<file path="src/rtl/shift_ctrl.sv">
// shift_ctrl: command sequencer for a WIDTH-bit load/shift-right/shift-left
// register. It accepts one command (load value, direction, shift count) over a
// valid/ready handshake. It drives the register strobes cycle by cycle and
// returns the settled register contents with a one-cycle done pulse.
module shift_ctrl #(
  parameter int WIDTH = 4,
  parameter int CNT_W = 3
) (
  input  logic             clk,
  input  logic             rst,
  input  logic             cmd_valid,
  output logic             cmd_ready,
  input  logic [WIDTH-1:0] cmd_data,
  input  logic             cmd_dir,
  input  logic [CNT_W-1:0] cmd_count,
  input  logic             hold,
  input  logic             abort,
  output logic             ld,
  output logic             sr,
  output logic             sl,
  output logic [WIDTH-1:0] d_in,
  input  logic [WIDTH-1:0] q_in,
  output logic             busy,
  output logic             done,
  output logic [WIDTH-1:0] result
);

  typedef enum logic [1:0] {
    S_IDLE  = 2'd0,
    S_LOAD  = 2'd1,
    S_SHIFT = 2'd2,
    S_DONE  = 2'd3
  } state_t;

  state_t             state;
  state_t             next_state;
  logic [WIDTH-1:0]   data_r;
  logic               dir_r;
  logic [CNT_W-1:0]   count_r;
  logic [CNT_W-1:0]   remaining;
  logic               shift_en;
  logic               accept;

  // Handshake and status are pure decodes of the state. Ready is also masked
  // by rst, so nothing can be accepted on the edge that applies reset.
  assign cmd_ready = (state == S_IDLE) && !rst;
  assign busy      = (state != S_IDLE);
  assign accept    = cmd_valid && cmd_ready;
  assign d_in      = data_r;

  // State register.
  always_ff @(posedge clk) begin
    // NOTE: every sequential assignment is non-blocking, so all registers see
    // the values from before the edge no matter what order they are written in.
    if (rst) state <= S_IDLE;
    else     state <= next_state;
  end

  // Next-state and strobe decode. Abort forces strobes low in its own cycle.
  always_comb begin
    // NOTE: each output gets a default before the case statement. A path that
    // leaves one unassigned would infer a latch.
    next_state = state;
    ld         = 1'b0;
    sr         = 1'b0;
    sl         = 1'b0;
    shift_en   = 1'b0;
    unique case (state)
      S_IDLE: begin
        if (accept) next_state = S_LOAD;
      end
      S_LOAD: begin
        if (abort) begin
          next_state = S_IDLE;
        end else begin
          ld         = 1'b1;
          next_state = (count_r == '0) ? S_DONE : S_SHIFT;
        end
      end
      S_SHIFT: begin
        if (abort) begin
          next_state = S_IDLE;
        end else if (!hold) begin
          shift_en = 1'b1;
          sr       = !dir_r;
          sl       = dir_r;
          if (remaining == CNT_W'(1)) next_state = S_DONE;
        end
      end
      S_DONE: begin
        next_state = S_IDLE;
      end
      default: next_state = S_IDLE;
    endcase
  end

  // Command latch, shift countdown, result capture and the done pulse.
  always_ff @(posedge clk) begin
    if (rst) begin
      data_r    <= '0;
      dir_r     <= 1'b0;
      count_r   <= '0;
      remaining <= '0;
      result    <= '0;
      done      <= 1'b0;
    end else begin
      // The register has settled by the DONE cycle, so q_in is final here.
      done <= (state == S_DONE);
      if (state == S_DONE) result <= q_in;
      if (accept) begin
        data_r  <= cmd_data;
        dir_r   <= cmd_dir;
        count_r <= cmd_count;
      end
      if (ld)            remaining <= count_r;
      else if (shift_en) remaining <= remaining - CNT_W'(1);
    end
  end

endmodule

</file>
<file path="config.mk">
export PLATFORM = asap7
export DESIGN_NAME = shift_ctrl
export DESIGN_NICKNAME = d
export VERILOG_FILES = /design/src/rtl/shift_ctrl.sv
export SDC_FILE = /design/constraint.sdc
export NUM_CORES = 1
export LEC_CHECK = 0
export BUFFER_PORTS_ARGS = -buffer_cell BUFx2_ASAP7_75t_R
export CAP_MARGIN = 20
export CORE_ASPECT_RATIO = 0.9
export CORE_UTILIZATION = 45
export CORNER = TC
export DETAILED_ROUTE_END_ITERATION = 8
export PLACE_DENSITY = 0.71
export SYNTH_ARGS = -nofsm -noshare
export SYNTH_HDL_FRONTEND = slang
export SYNTH_SLANG_ARGS = --single-unit
</file>
<file path="constraint.sdc">
# times in ps, capacitances in fF
create_clock -name clk -period 520 [get_ports clk]
set_input_delay 78 -clock clk [delete_from_list [all_inputs] [get_ports clk]]
set_output_delay 78 -clock clk [all_outputs]
set_load 1 [all_outputs]
</file>
==> summary.md, run 1 <==
| Metric | Value |
|---|---|
| HP Start | `cmd_count[1]` |
| Status | `completed` |
| Clk slew on worst S/H paths | `29 ps` |
| Reg power frac | `57.3%` |
| VDD IR-drop max | `1.85 mV` |
| Beginning of the critical path | `state[1]` |
| Slew headroom | `60.6%` |
| Max incr delay on CP | `77 ps` |
| Post-Layout Cell Count | `160` |
| Finished Core Util | `57.4%` |
| Worst R2R Start | `state[1]` |
| Largest net degree at the start of global routing | `15` |
| M2 usage | `9.94%` |
| Commonest non-fill, non-tap cells in the layout | `BUFx2 (33), INVx1 (19), DFFHQNx1 (18)` |
| CTS sink count | `18` |
| Top cells by area, synth | `DFFHQNx1 (42%), OA21x2 (9.9%), INVx1 (6.7%)` |
| DIE HEIGHT | `6.97 um` |
| HP Class | `in -> reg` |
| Post-Layout Inst Area | `15.2 um2` |
| MaxCap Viol Count | `0` |
| Slew Viols, Final | `0` |
| Layout fillers | `166` |
| Yosys top cell by area | `DFFHQNx1` |
| Post-Syn Area | `12.4 um2` |
| Share of layout cells above drive strength 1 | `46.0%` |
| Wire per inst | `1.28 um` |
| PwrDens | `5640 mW/mm2` |
| Tot Pwr | `0.0000858 W` |
| Cts repair resizes | `0` |
| IO buf count | `30` |
| CTS H-Tree Depth | `1` |
| Clk_skew | `3.49 ps` |
| First-pass GRT wire length | `352 um` |
| Total GRT Usage | `5.19%` |
| I/O pin cnt | `31` |
| Global Route M4 Usage | `3.12%` |
| Syn Area/Cell | `0.129 um2` |
| Switching share of power | `27.1%` |
| Syn_nets | `113` |
| CTS tree | `done` |
| CP cell instances | `INVx1 -> AND3x1 -> AND2x2 -> BUFx2` |
| Initial Utilization | `46.6%` |
| CP Max Fanout | `7` |
| Root Driver | `BUFx2` |
| Pint | `0.0000625 W` |
| Number of diodes | `0` |
| Slowest-stage cell, CP | `DFFHQNx1` |
| Most common cell after layout, fill and taps aside | `BUFx2` |
| Crit path arrival time | `244 ps` |
| Final Hold Fails | `0` |
| Critical path startpoint category | `flip-flop` |
| Synth warnings | `1` |
| Vias | `869` |
| GR Util M3 | `9.65%` |
| DRT iter0 DRCs | `15` |
| Seq cells post-synth | `18` |
| Core Box Area | `26.5 um2` |
| Clk Latency, worst-skew pair | `44 ps` |
| Logic gate share of total power | `21.9%` |
| FP Rows | `18` |
| Final HPWL DP | `166 um` |
| Yosys top cell area share | `42.5%` |
| Layout area overhead | `23.1%` |
| Detailed Route WL | `205 um` |
| CTS buffer count | `3` |
| Grt ovf | `0` |
| Worst slew pin tran | `126 ps` |
| Distinct cells, synth | `22` |
| RePlAce Congestion | `0.523` |
| DRT Pass-1 Iters | `2` |
| P_leak | `13.3 nW` |
| Crit path buf inv count | `2` |
| Final worst-path cycle share | `61.9%` |
| Worst EP required | `442 ps` |
| Die ar. | `52.5 um2` |
| Setup violations, final | `0` |
| Post-route DRC | `0` |
| Final antenna-violating net count | `0` |
| Sum of negative setup slack | `0 ps` |
| Hold-fix buffers at CTS | `0` |
| Die X | `7.53 um` |
| CP endpoint kind | `primary output` |
| Final Critical Period | `322 ps` |
| Sw Pwr | `0.0000233 W` |
| Critical path type | `reg -> out` |
| Placed Cells | `157` |
| Vias in the first global route | `857` |
| CTS Buffer Depth | `2` |
| GR peak layer | `M2` |
| Clock power share | `20.8%` |
| Max frequency | `3.10 GHz` |
| Vias/cell | `5.43` |
| Nets | `143` |
| Mapped Cells | `96` |
| Sequential fraction of the synthesis area | `42.5%` |
| Placed Instance Area | `15.0 um2` |
| RSZ-0062 raised after global routing | `false` |
| Postcts setup bufs | `0` |
| Top delay family on crit path | `simple AND/OR/NAND/NOR gates` |
layer usage:
layer	share of wire, %	wire [um]	vias to the layer above
M1	-	-	369
M2	37	75	438
M3	46	94	42
M4	11	22	20
M5	5.9	12	0
M6	0	0	0
M7	0	0	-
cells in the mapped netlist:
cell type  count
OA21x2        12
NOR2x1         6
NAND2x2        1
AO21x1         3
AO22x2         1
OR2x4          1
NAND2x1        4
OAI21x1        7
AO32x1         2
BUFx2          1
DFFHQNx1      18
BUFx6f         3
AND5x1         1
INVx1         19
AND3x1         4
OA211x2        4
BUFx3          1
OR3x1          1
AOI211x1       1
XNOR2x2        1
AND2x2         4
NAND3x1        1
flip-flops by register name, indices dropped and copies added (netlist names):
signal     cells
result         4
state          2
d_in           4
done           1
dir_r          1
remaining      3
count_r        3
power groups by stage:
stage	clock network [W]	logic, W	registers, W
final	0.0000178	0.0000188	0.0000492
after global routing	0.0000193	0.0000199	0.0000495
after CTS	0.0000181	0.0000190	0.0000492
after detailed placement	0	0.0000190	0.0000510
after global placement	0	0.0000188	0.0000509
after floorplan	0	0.0000146	0.0000506
area by class of cell:
cell class	instances	area, um2	area share (%)
clock buffers	3	0.219	1.44
well taps	36	1.05	6.90
inverters	19	0.831	5.46
multi-input cells	54	5.69	37.4
repair buffers	30	2.19	14.4
flip-flops and latches	18	5.25	34.5
worst paths after layout:
kind	to	slack (ps)	depth (start not counted)
setup reg to reg	d_in[2]	289	4
hold reg to reg	d_in[1]	67	2
setup / recovery	sl	198	4
hold / removal	count_r[1]	52	2
worst register-to-register path, stage delays in order, from the launching register on:
cell	delay (ps)
DFFHQNx1	78
NAND2x2	20
OR3x1	76
OAI21x1	21
OA21x2	24
cells by family after synthesis:
group                  share of synthesized area [%]
XOR/XNOR                                        1.30
AO/OA/AOI/OAI                                   26.9
buffers and inverters                           11.6
AND/OR/NAND/NOR                                 17.8
flip-flops                                      42.5
stage by stage:
stage	worst slack (ps)	hold slack, ps
detailed placement	235	67.8
CTS	196	51.3
finish	198	52.1
floorplan	281	64.7
global placement	238	67.0
global route	189	49.2
Note: power is estimated with default switching activity, not from simulation.
==> inputs of run 2 (changes only) <==
--- a/config.mk
+++ b/config.mk
@@ -11,7 +11,7 @@
 export CORE_UTILIZATION = 45
 export CORNER = TC
 export DETAILED_ROUTE_END_ITERATION = 8
-export PLACE_DENSITY = 0.71
+export PLACE_DENSITY = 0.74
 export SYNTH_ARGS = -nofsm -noshare
 export SYNTH_HDL_FRONTEND = slang
 export SYNTH_SLANG_ARGS = --single-unit
==> constraint.sdc (replaced) <==
# times in ps, capacitances in fF
create_clock -name clk -period 260 [get_ports clk]
set_input_delay 39 -clock clk [delete_from_list [all_inputs] [get_ports clk]]
set_output_delay 39 -clock clk [all_outputs]
set_load 1 [all_outputs]
==> run 2 against run 1 <==
Effect of this change: setup slack got worse by 190 ps; largest power group unchanged; critical endpoint is now ld; global-route usage increased by 0.13 points; utilization increased by 1.5 points; via count increased by 0.81%; clock skew decreased by 0.19 ps.
==> summary.md, run 2 (synthesized netlist as in run 1, its figures left out) <==
| Metric | Value |
|---|---|
| Core Box Area | `26.5 um2 (unchanged)` |
| Total GRT Usage | `5.32% (+0.13 points)` |
| CTS H-Tree Depth | `1 (unchanged)` |
| Slowest-stage cell, CP | `DFFHQNx2` |
| Final worst-path cycle share | `97.3%` |
| Vias/cell | `5.34 (-1.7%)` |
| CP endpoint kind | `primary output` |
| MaxCap Viol Count | `0 (unchanged)` |
| Pint | `0.000133 W (+110%)` |
| Clk Latency, worst-skew pair | `45 ps (about the same)` |
| Slew Viols, Final | `0 (unchanged)` |
| Vias | `876 (+0.81%)` |
| Post-route DRC | `0 (unchanged)` |
| Reg2Reg Setup Slack | `38 ps (-251 ps)` |
| Clk slew on worst S/H paths | `32 ps (+3 ps)` |
| Most common cell after layout, fill and taps aside | `BUFx2` |
| Worst slew pin tran | `65.5 ps (-60.5 ps)` |
| Setup slack at placement | `34.4 ps (-201 ps)` |
| Critical path startpoint category | `flip-flop` |
| Final Hold Fails | `0 (unchanged)` |
| Number of diodes | `0 (unchanged)` |
| Layout area overhead | `26.4%` |
| Status | `completed` |
| Critical R2R Capture | `dir_r` |
| CP Max Fanout | `7 (unchanged)` |
| CP cell instances | `INVx1 -> AND3x1 -> BUFx2` |
| Hold-critical path endpoint | `count_r[1]` |
| Nets | `146 (+2.1%)` |
| Critical path type | `reg -> out` |
| Logic gate share of total power | `21.7% (-0.2 points)` |
| RePlAce Congestion | `0.508 (-2.9%)` |
| M4 WL post-DR | `19 um (-14%)` |
| Worst EP required | `221 ps (-221 ps)` |
| CTS buffer count | `3 (unchanged)` |
| Post-route setup slack | `6.96 ps (-191 ps)` |
| Commonest non-fill, non-tap cells in the layout | `BUFx2 (33), INVx1 (19), DFFHQNx1 (17)` |
| DRT iter0 DRCs | `18 (+3)` |
| First-pass GRT wire length | `365 um (+3.7%)` |
| Share of layout cells above drive strength 1 | `49.2% (+3.3 points)` |
| Die X | `7.53 um (unchanged)` |
| Final Critical Period | `253 ps` |
| DIE HEIGHT | `6.97 um (unchanged)` |
| Setup violations, final | `0 (unchanged)` |
| DRT Pass-1 Iters | `2 (unchanged)` |
| Clock power share | `24.6% (+3.8 points)` |
| CTS Buffer Depth | `2 (unchanged)` |
| CTS sink count | `18 (unchanged)` |
| Grt ovf | `0 (unchanged)` |
| Vias in the first global route | `918 (+7.1%)` |
| HP Class | `in -> reg` |
| Max frequency | `3.95 GHz` |
| Reg2reg path depth | `6 (+2)` |
| Largest net degree at the start of global routing | `15 (unchanged)` |
| WHS Path Cells | `2 (unchanged)` |
| Root Driver | `BUFx2` |
| Final antenna-violating net count | `0 (unchanged)` |
| Layout fillers | `160 (-3.6%)` |
| Max incr delay on CP | `75 ps (-2 ps)` |
| IO buf count | `30 (unchanged)` |
| Detailed Route WL | `209 um (+2.0%)` |
| Top delay family on crit path | `flip-flops` |
| Routed wl M3 | `87 um (-7.4%)` |
| Slew headroom | `79.5% (+19 points)` |
| Worst R2R Start | `state[0]` |
| Wire per inst | `1.27 um (-0.54%)` |
| P_leak | `14.0 nW (+5.3%)` |
| Die ar. | `52.5 um2 (unchanged)` |
| Hold Slack | `11.3 ps (-40.8 ps)` |
| Reg power frac | `53.6% (-3.7 points)` |
| Switching share of power | `27.0% (-0.081 points)` |
| Final HPWL DP | `164 um (-1.0%)` |
| Clk_skew | `3.30 ps (-0.189 ps)` |
| Sum of negative setup slack | `0 ps (unchanged)` |
| Sw Pwr | `0.0000493 W (+110%)` |
| RSZ-0062 raised after global routing | `false` |
| HP Start | `cmd_count[1]` |
| Crit path buf inv count | `2 (unchanged)` |
| Initial Utilization | `46.6% (unchanged)` |
| VDD IR-drop max | `4.34 mV (+140%)` |
| CTS tree | `done` |
| Crit path arrival time | `214 ps (-30 ps)` |
| I/O pin cnt | `31 (unchanged)` |
| WL M2 | `89 um (+19%)` |
| PwrDens | `11,700 mW/mm2 (+110%)` |
| FP Rows | `18 (unchanged)` |
-- run 2: changes by cell type in the layout (fill, tap and decap cells not counted), sizes merged --
cell	previous run	this run
BUF	33	37
-- run 2: worst reg2reg max path: stages (launching register included) --
cell	delay [ps]
DFFHQNx2	72
BUFx3	26
NAND2x2	12
OR3x1	30
BUFx3	33
OAI21x1	17
OA21x2	24
-- run 2: what timing repair did --
| action | 4_1_cts | 5_1_grt |
|---|---|---|
| resized for setup | 2 | 0 |
| setup buffers | 1 | 1 |
| hold endpoints to repair | 0 | 0 |
| setup endpoints to repair | 2 | 3 |
| hold buffers | 0 | 0 |
-- run 2: area by class of cell --
type / instances / area (um2) / share of cell area [%]
Timing Repair Buffer: 33 / 2.45 / 15.7
Sequential cell: 18 / 5.26 / 33.7
Multi-Input combinational cell: 54 / 5.70 / 36.5
Clock buffer: 4 / 0.335 / 2.15
Tap cell: 36 / 1.05 / 6.72
Inverter: 19 / 0.831 / 5.32
-- run 2: how the worst max path moves through the flow --
stage / start / cells after the start / to / slack [ps]
6_report: state[0] / 3 / ld / 7
3_3_place_gp: state[1] / 4 / sl / 37
3_5_place_dp: state[1] / 4 / sr / 34
2_1_floorplan: state[1] / 6 / dir_r / 49
5_1_grt: state[0] / 3 / ld / 0.3
4_1_cts: state[0] / 3 / ld / 1
-- run 2: power groups by stage --
stage,logic [W],clock network [W],registers (W)
after global placement,0.0000378,0,0.000102
after detailed placement,0.0000381,0,0.000102
after floorplan,0.0000292,0,0.000101
final,0.0000397,0.0000450,0.0000979
after global routing,0.0000420,0.0000482,0.0000983
after CTS,0.0000390,0.0000455,0.0000982
-- run 2: stage by stage --
stage	power, W	util [%]	std cells	area (um2)
2_1_floorplan	0.000130	-	96	12.4
3_3_place_gp	0.000140	56.9	158	15.1
3_5_place_dp	0.000140	56.9	158	15.1
4_1_cts	0.000183	58.6	163	15.5
5_1_grt	0.000188	59.0	164	15.6
6_report	0.000183	59.0	164	15.6
-- run 2: layer usage --
metal | GRT usage, % | share of wire, % | vias up
M4 | 3.04 | 9.1 | 16
M5 | 3.04 | 6.7 | 0
M2 | 11.2 | 43 | 442
M6 | 0 | 0 | 0
M1 | - | - | 376
M3 | 9.24 | 42 | 42
M7 | 0 | 0 | -
==> inputs of run 3 (changes only) <==
--- a/config.mk
+++ b/config.mk
@@ -10,8 +10,10 @@
 export CORE_ASPECT_RATIO = 0.9
 export CORE_UTILIZATION = 45
 export CORNER = TC
+export CTS_CLUSTER_DIAMETER = 25
 export DETAILED_ROUTE_END_ITERATION = 8
-export PLACE_DENSITY = 0.74
+export PLACE_DENSITY = 0.75
+export SKIP_LAST_GASP = 1
 export SYNTH_ARGS = -nofsm -noshare
 export SYNTH_HDL_FRONTEND = slang
 export SYNTH_SLANG_ARGS = --single-unit
==> run 3 against run 2 <==
Effect of this change: sequential share of layout area about the same; routed wire length down 0.96%; sequential power about the same; critical path depth unchanged; first-iteration DRC count down 78%; setup slack better by 3.6 ps; count of clock-buffer cells in the layout unchanged; critical endpoint is now sl; largest cell class unchanged; largest power group unchanged.
==> summary.md, run 3 (synthesized netlist as in run 1, its figures left out) <==
| Metric | Value |
|---|---|
| Status | `completed` |
| CP Max Fanout | `7 (unchanged)` |
| Final Hold Fails | `0 (unchanged)` |
| Slew Viols, Final | `0 (unchanged)` |
| Final Critical Period | `249 ps (-3.56 ps)` |
| Die X | `7.53 um (unchanged)` |
| Vias in the first global route | `861 (-6.2%)` |
| CTS H-Tree Depth | `1 (unchanged)` |
| Post-route setup slack | `10.5 ps (+3.56 ps)` |
| Max frequency | `4.01 GHz (+1.4%)` |
| CTS sink count | `18 (unchanged)` |
| Setup violations, final | `0 (unchanged)` |
| DIE HEIGHT | `6.97 um (unchanged)` |
| Hold-fix buffers at CTS | `0 (unchanged)` |
| Slew headroom | `79.3% (-0.26 points)` |
| MaxCap Viol Count | `0 (unchanged)` |
| RSZ-0062 raised after global routing | `false` |
| Worst R2R Start | `state[1]` |
| Placed Instance Area | `15.1 um2 (unchanged)` |
| P_leak | `14.0 nW (+0.28%)` |
| Reg2Reg Setup Slack | `46 ps (+8 ps)` |
| I/O pin cnt | `31 (unchanged)` |
| Share of layout cells above drive strength 1 | `50.0% (+0.78 points)` |
| RePlAce Congestion | `0.525 (+3.4%)` |
| Vias | `881 (+0.57%)` |
| Worst EP required | `221 ps (about the same)` |
| DRT Pass-1 Iters | `2 (unchanged)` |
| Hold Slack | `11.4 ps (+0.145 ps)` |
| Clk_skew | `3.16 ps (-0.137 ps)` |
| Layout area overhead | `26.5% (about the same)` |
| IO buf count | `30 (unchanged)` |
| Most common cell after layout, fill and taps aside | `BUFx2` |
| Final worst-path cycle share | `96.0% (-1.4 points)` |
| Critical R2R Capture | `d_in[2]` |
| Core Box Area | `26.5 um2 (unchanged)` |
| Number of diodes | `0 (unchanged)` |
| Setup slack at placement | `34.2 ps (-0.229 ps)` |
| Largest net degree at the start of global routing | `15 (unchanged)` |
| Reg2reg path depth | `6 (unchanged)` |
| WHS Path Cells | `2 (unchanged)` |
| Vias/cell | `5.37 (+0.57%)` |
| Die ar. | `52.5 um2 (unchanged)` |
| Post-Layout Inst Area | `15.6 um2 (about the same)` |
| First-pass GRT wire length | `352 um (-3.6%)` |
| Commonest non-fill, non-tap cells in the layout | `BUFx2 (33), INVx1 (19), DFFHQNx1 (17)` |
| CP endpoint kind | `primary output` |
| Finished Core Util | `59.0% (about the same)` |
| Grt ovf | `0 (unchanged)` |
| CTS tree | `done` |
| Post-route DRC | `0 (unchanged)` |
| Total GRT Usage | `5.09% (-0.23 points)` |
| Critical path type | `reg -> out` |
| Clk slew on worst S/H paths | `32 ps (about the same)` |
| DRT iter0 DRCs | `4 (-14)` |
| Crit path arrival time | `210 ps (-4 ps)` |
| CTS buffer count | `3 (unchanged)` |
| FP Rows | `18 (unchanged)` |
| Layout fillers | `144 (-10%)` |
| HP Class | `in -> reg` |
| Initial Utilization | `46.6% (unchanged)` |
| Worst slew pin tran | `66.3 ps (+0.829 ps)` |
| Nets | `146 (unchanged)` |
| Tot Pwr | `0.000183 W (about the same)` |
| Hold-critical path endpoint | `d_in[0]` |
| Wire per inst | `1.26 um (-0.96%)` |
| VDD IR-drop max | `3.98 mV (-8.3%)` |
| HP Start | `cmd_data[0]` |
| PwrDens | `11,700 mW/mm2 (about the same)` |
| Critical path startpoint category | `flip-flop` |
| Final HPWL DP | `165 um (+0.67%)` |
| Final antenna-violating net count | `0 (unchanged)` |
| Root Driver | `BUFx2` |
| Clk Latency, worst-skew pair | `45 ps (about the same)` |
| Detailed Route WL | `207 um (-0.96%)` |
| CTS Buffer Depth | `2 (unchanged)` |
## run 3: cell types whose count changed in the layout (fill, tap and decap cells not counted)
cell,before,now
AND3x1,3,2
AND3x2,1,2
## run 3: what timing repair did
| action | CTS | global route |
|---|---|---|
| pin swaps | 0 | 0 |
| setup buffers | 1 | 1 |
| setup endpoints to repair | 3 | 2 |
| resized for setup | 2 | 1 |
## run 3: critical path, stage by stage (launching register included)
cell,delay [ps]
DFFHQNx2,73
AND3x2,47
AND2x2,26
BUFx2,18
## run 3: area by class of cell
cell class	instances	area [um2]	share of cell area, %
multi-input cells	54	5.72	36.5
flip-flops and latches	18	5.26	33.6
repair buffers	33	2.45	15.7
well taps	36	1.05	6.71
inverters	19	0.831	5.31
clock buffers	4	0.335	2.14
## run 3: through the flow
stage | TNS (ps) | std cells
2_1_floorplan | 0 | 96
3_3_place_gp | 0 | 158
3_5_place_dp | 0 | 158
4_1_cts | -1.70 | 163
5_1_grt | 0 | 164
6_report | 0 | 164
## run 3: how the worst max path moves through the flow
stage | startpoint | depth (start not counted) | end
after global placement | state[1] | 4 | sr
final | state[0] | 3 | sl
after detailed placement | state[1] | 4 | sl
after global routing | state[0] | 3 | sl
after floorplan | state[1] | 6 | dir_r
after CTS | state[0] | 3 | sl
## run 3: power by group
part / internal (W) / switching [W]
Sequential: 0.0000918 / 0.00000618
Clock: 0.0000189 / 0.0000259
Combinational: 0.0000225 / 0.0000173
## run 3: per-layer routing
| metal | track usage [%] | routed length [um] | vias up |
|---|---|---|---|
| M3 | 9.42 | 93 | 44 |
| M7 | 0 | 0 | - |
| M2 | 9.96 | 79 | 442 |
| M6 | 0 | 0 | 0 |
| M4 | 2.88 | 21 | 19 |
| M1 | - | - | 376 |
| M5 | 2.96 | 12 | 0 |
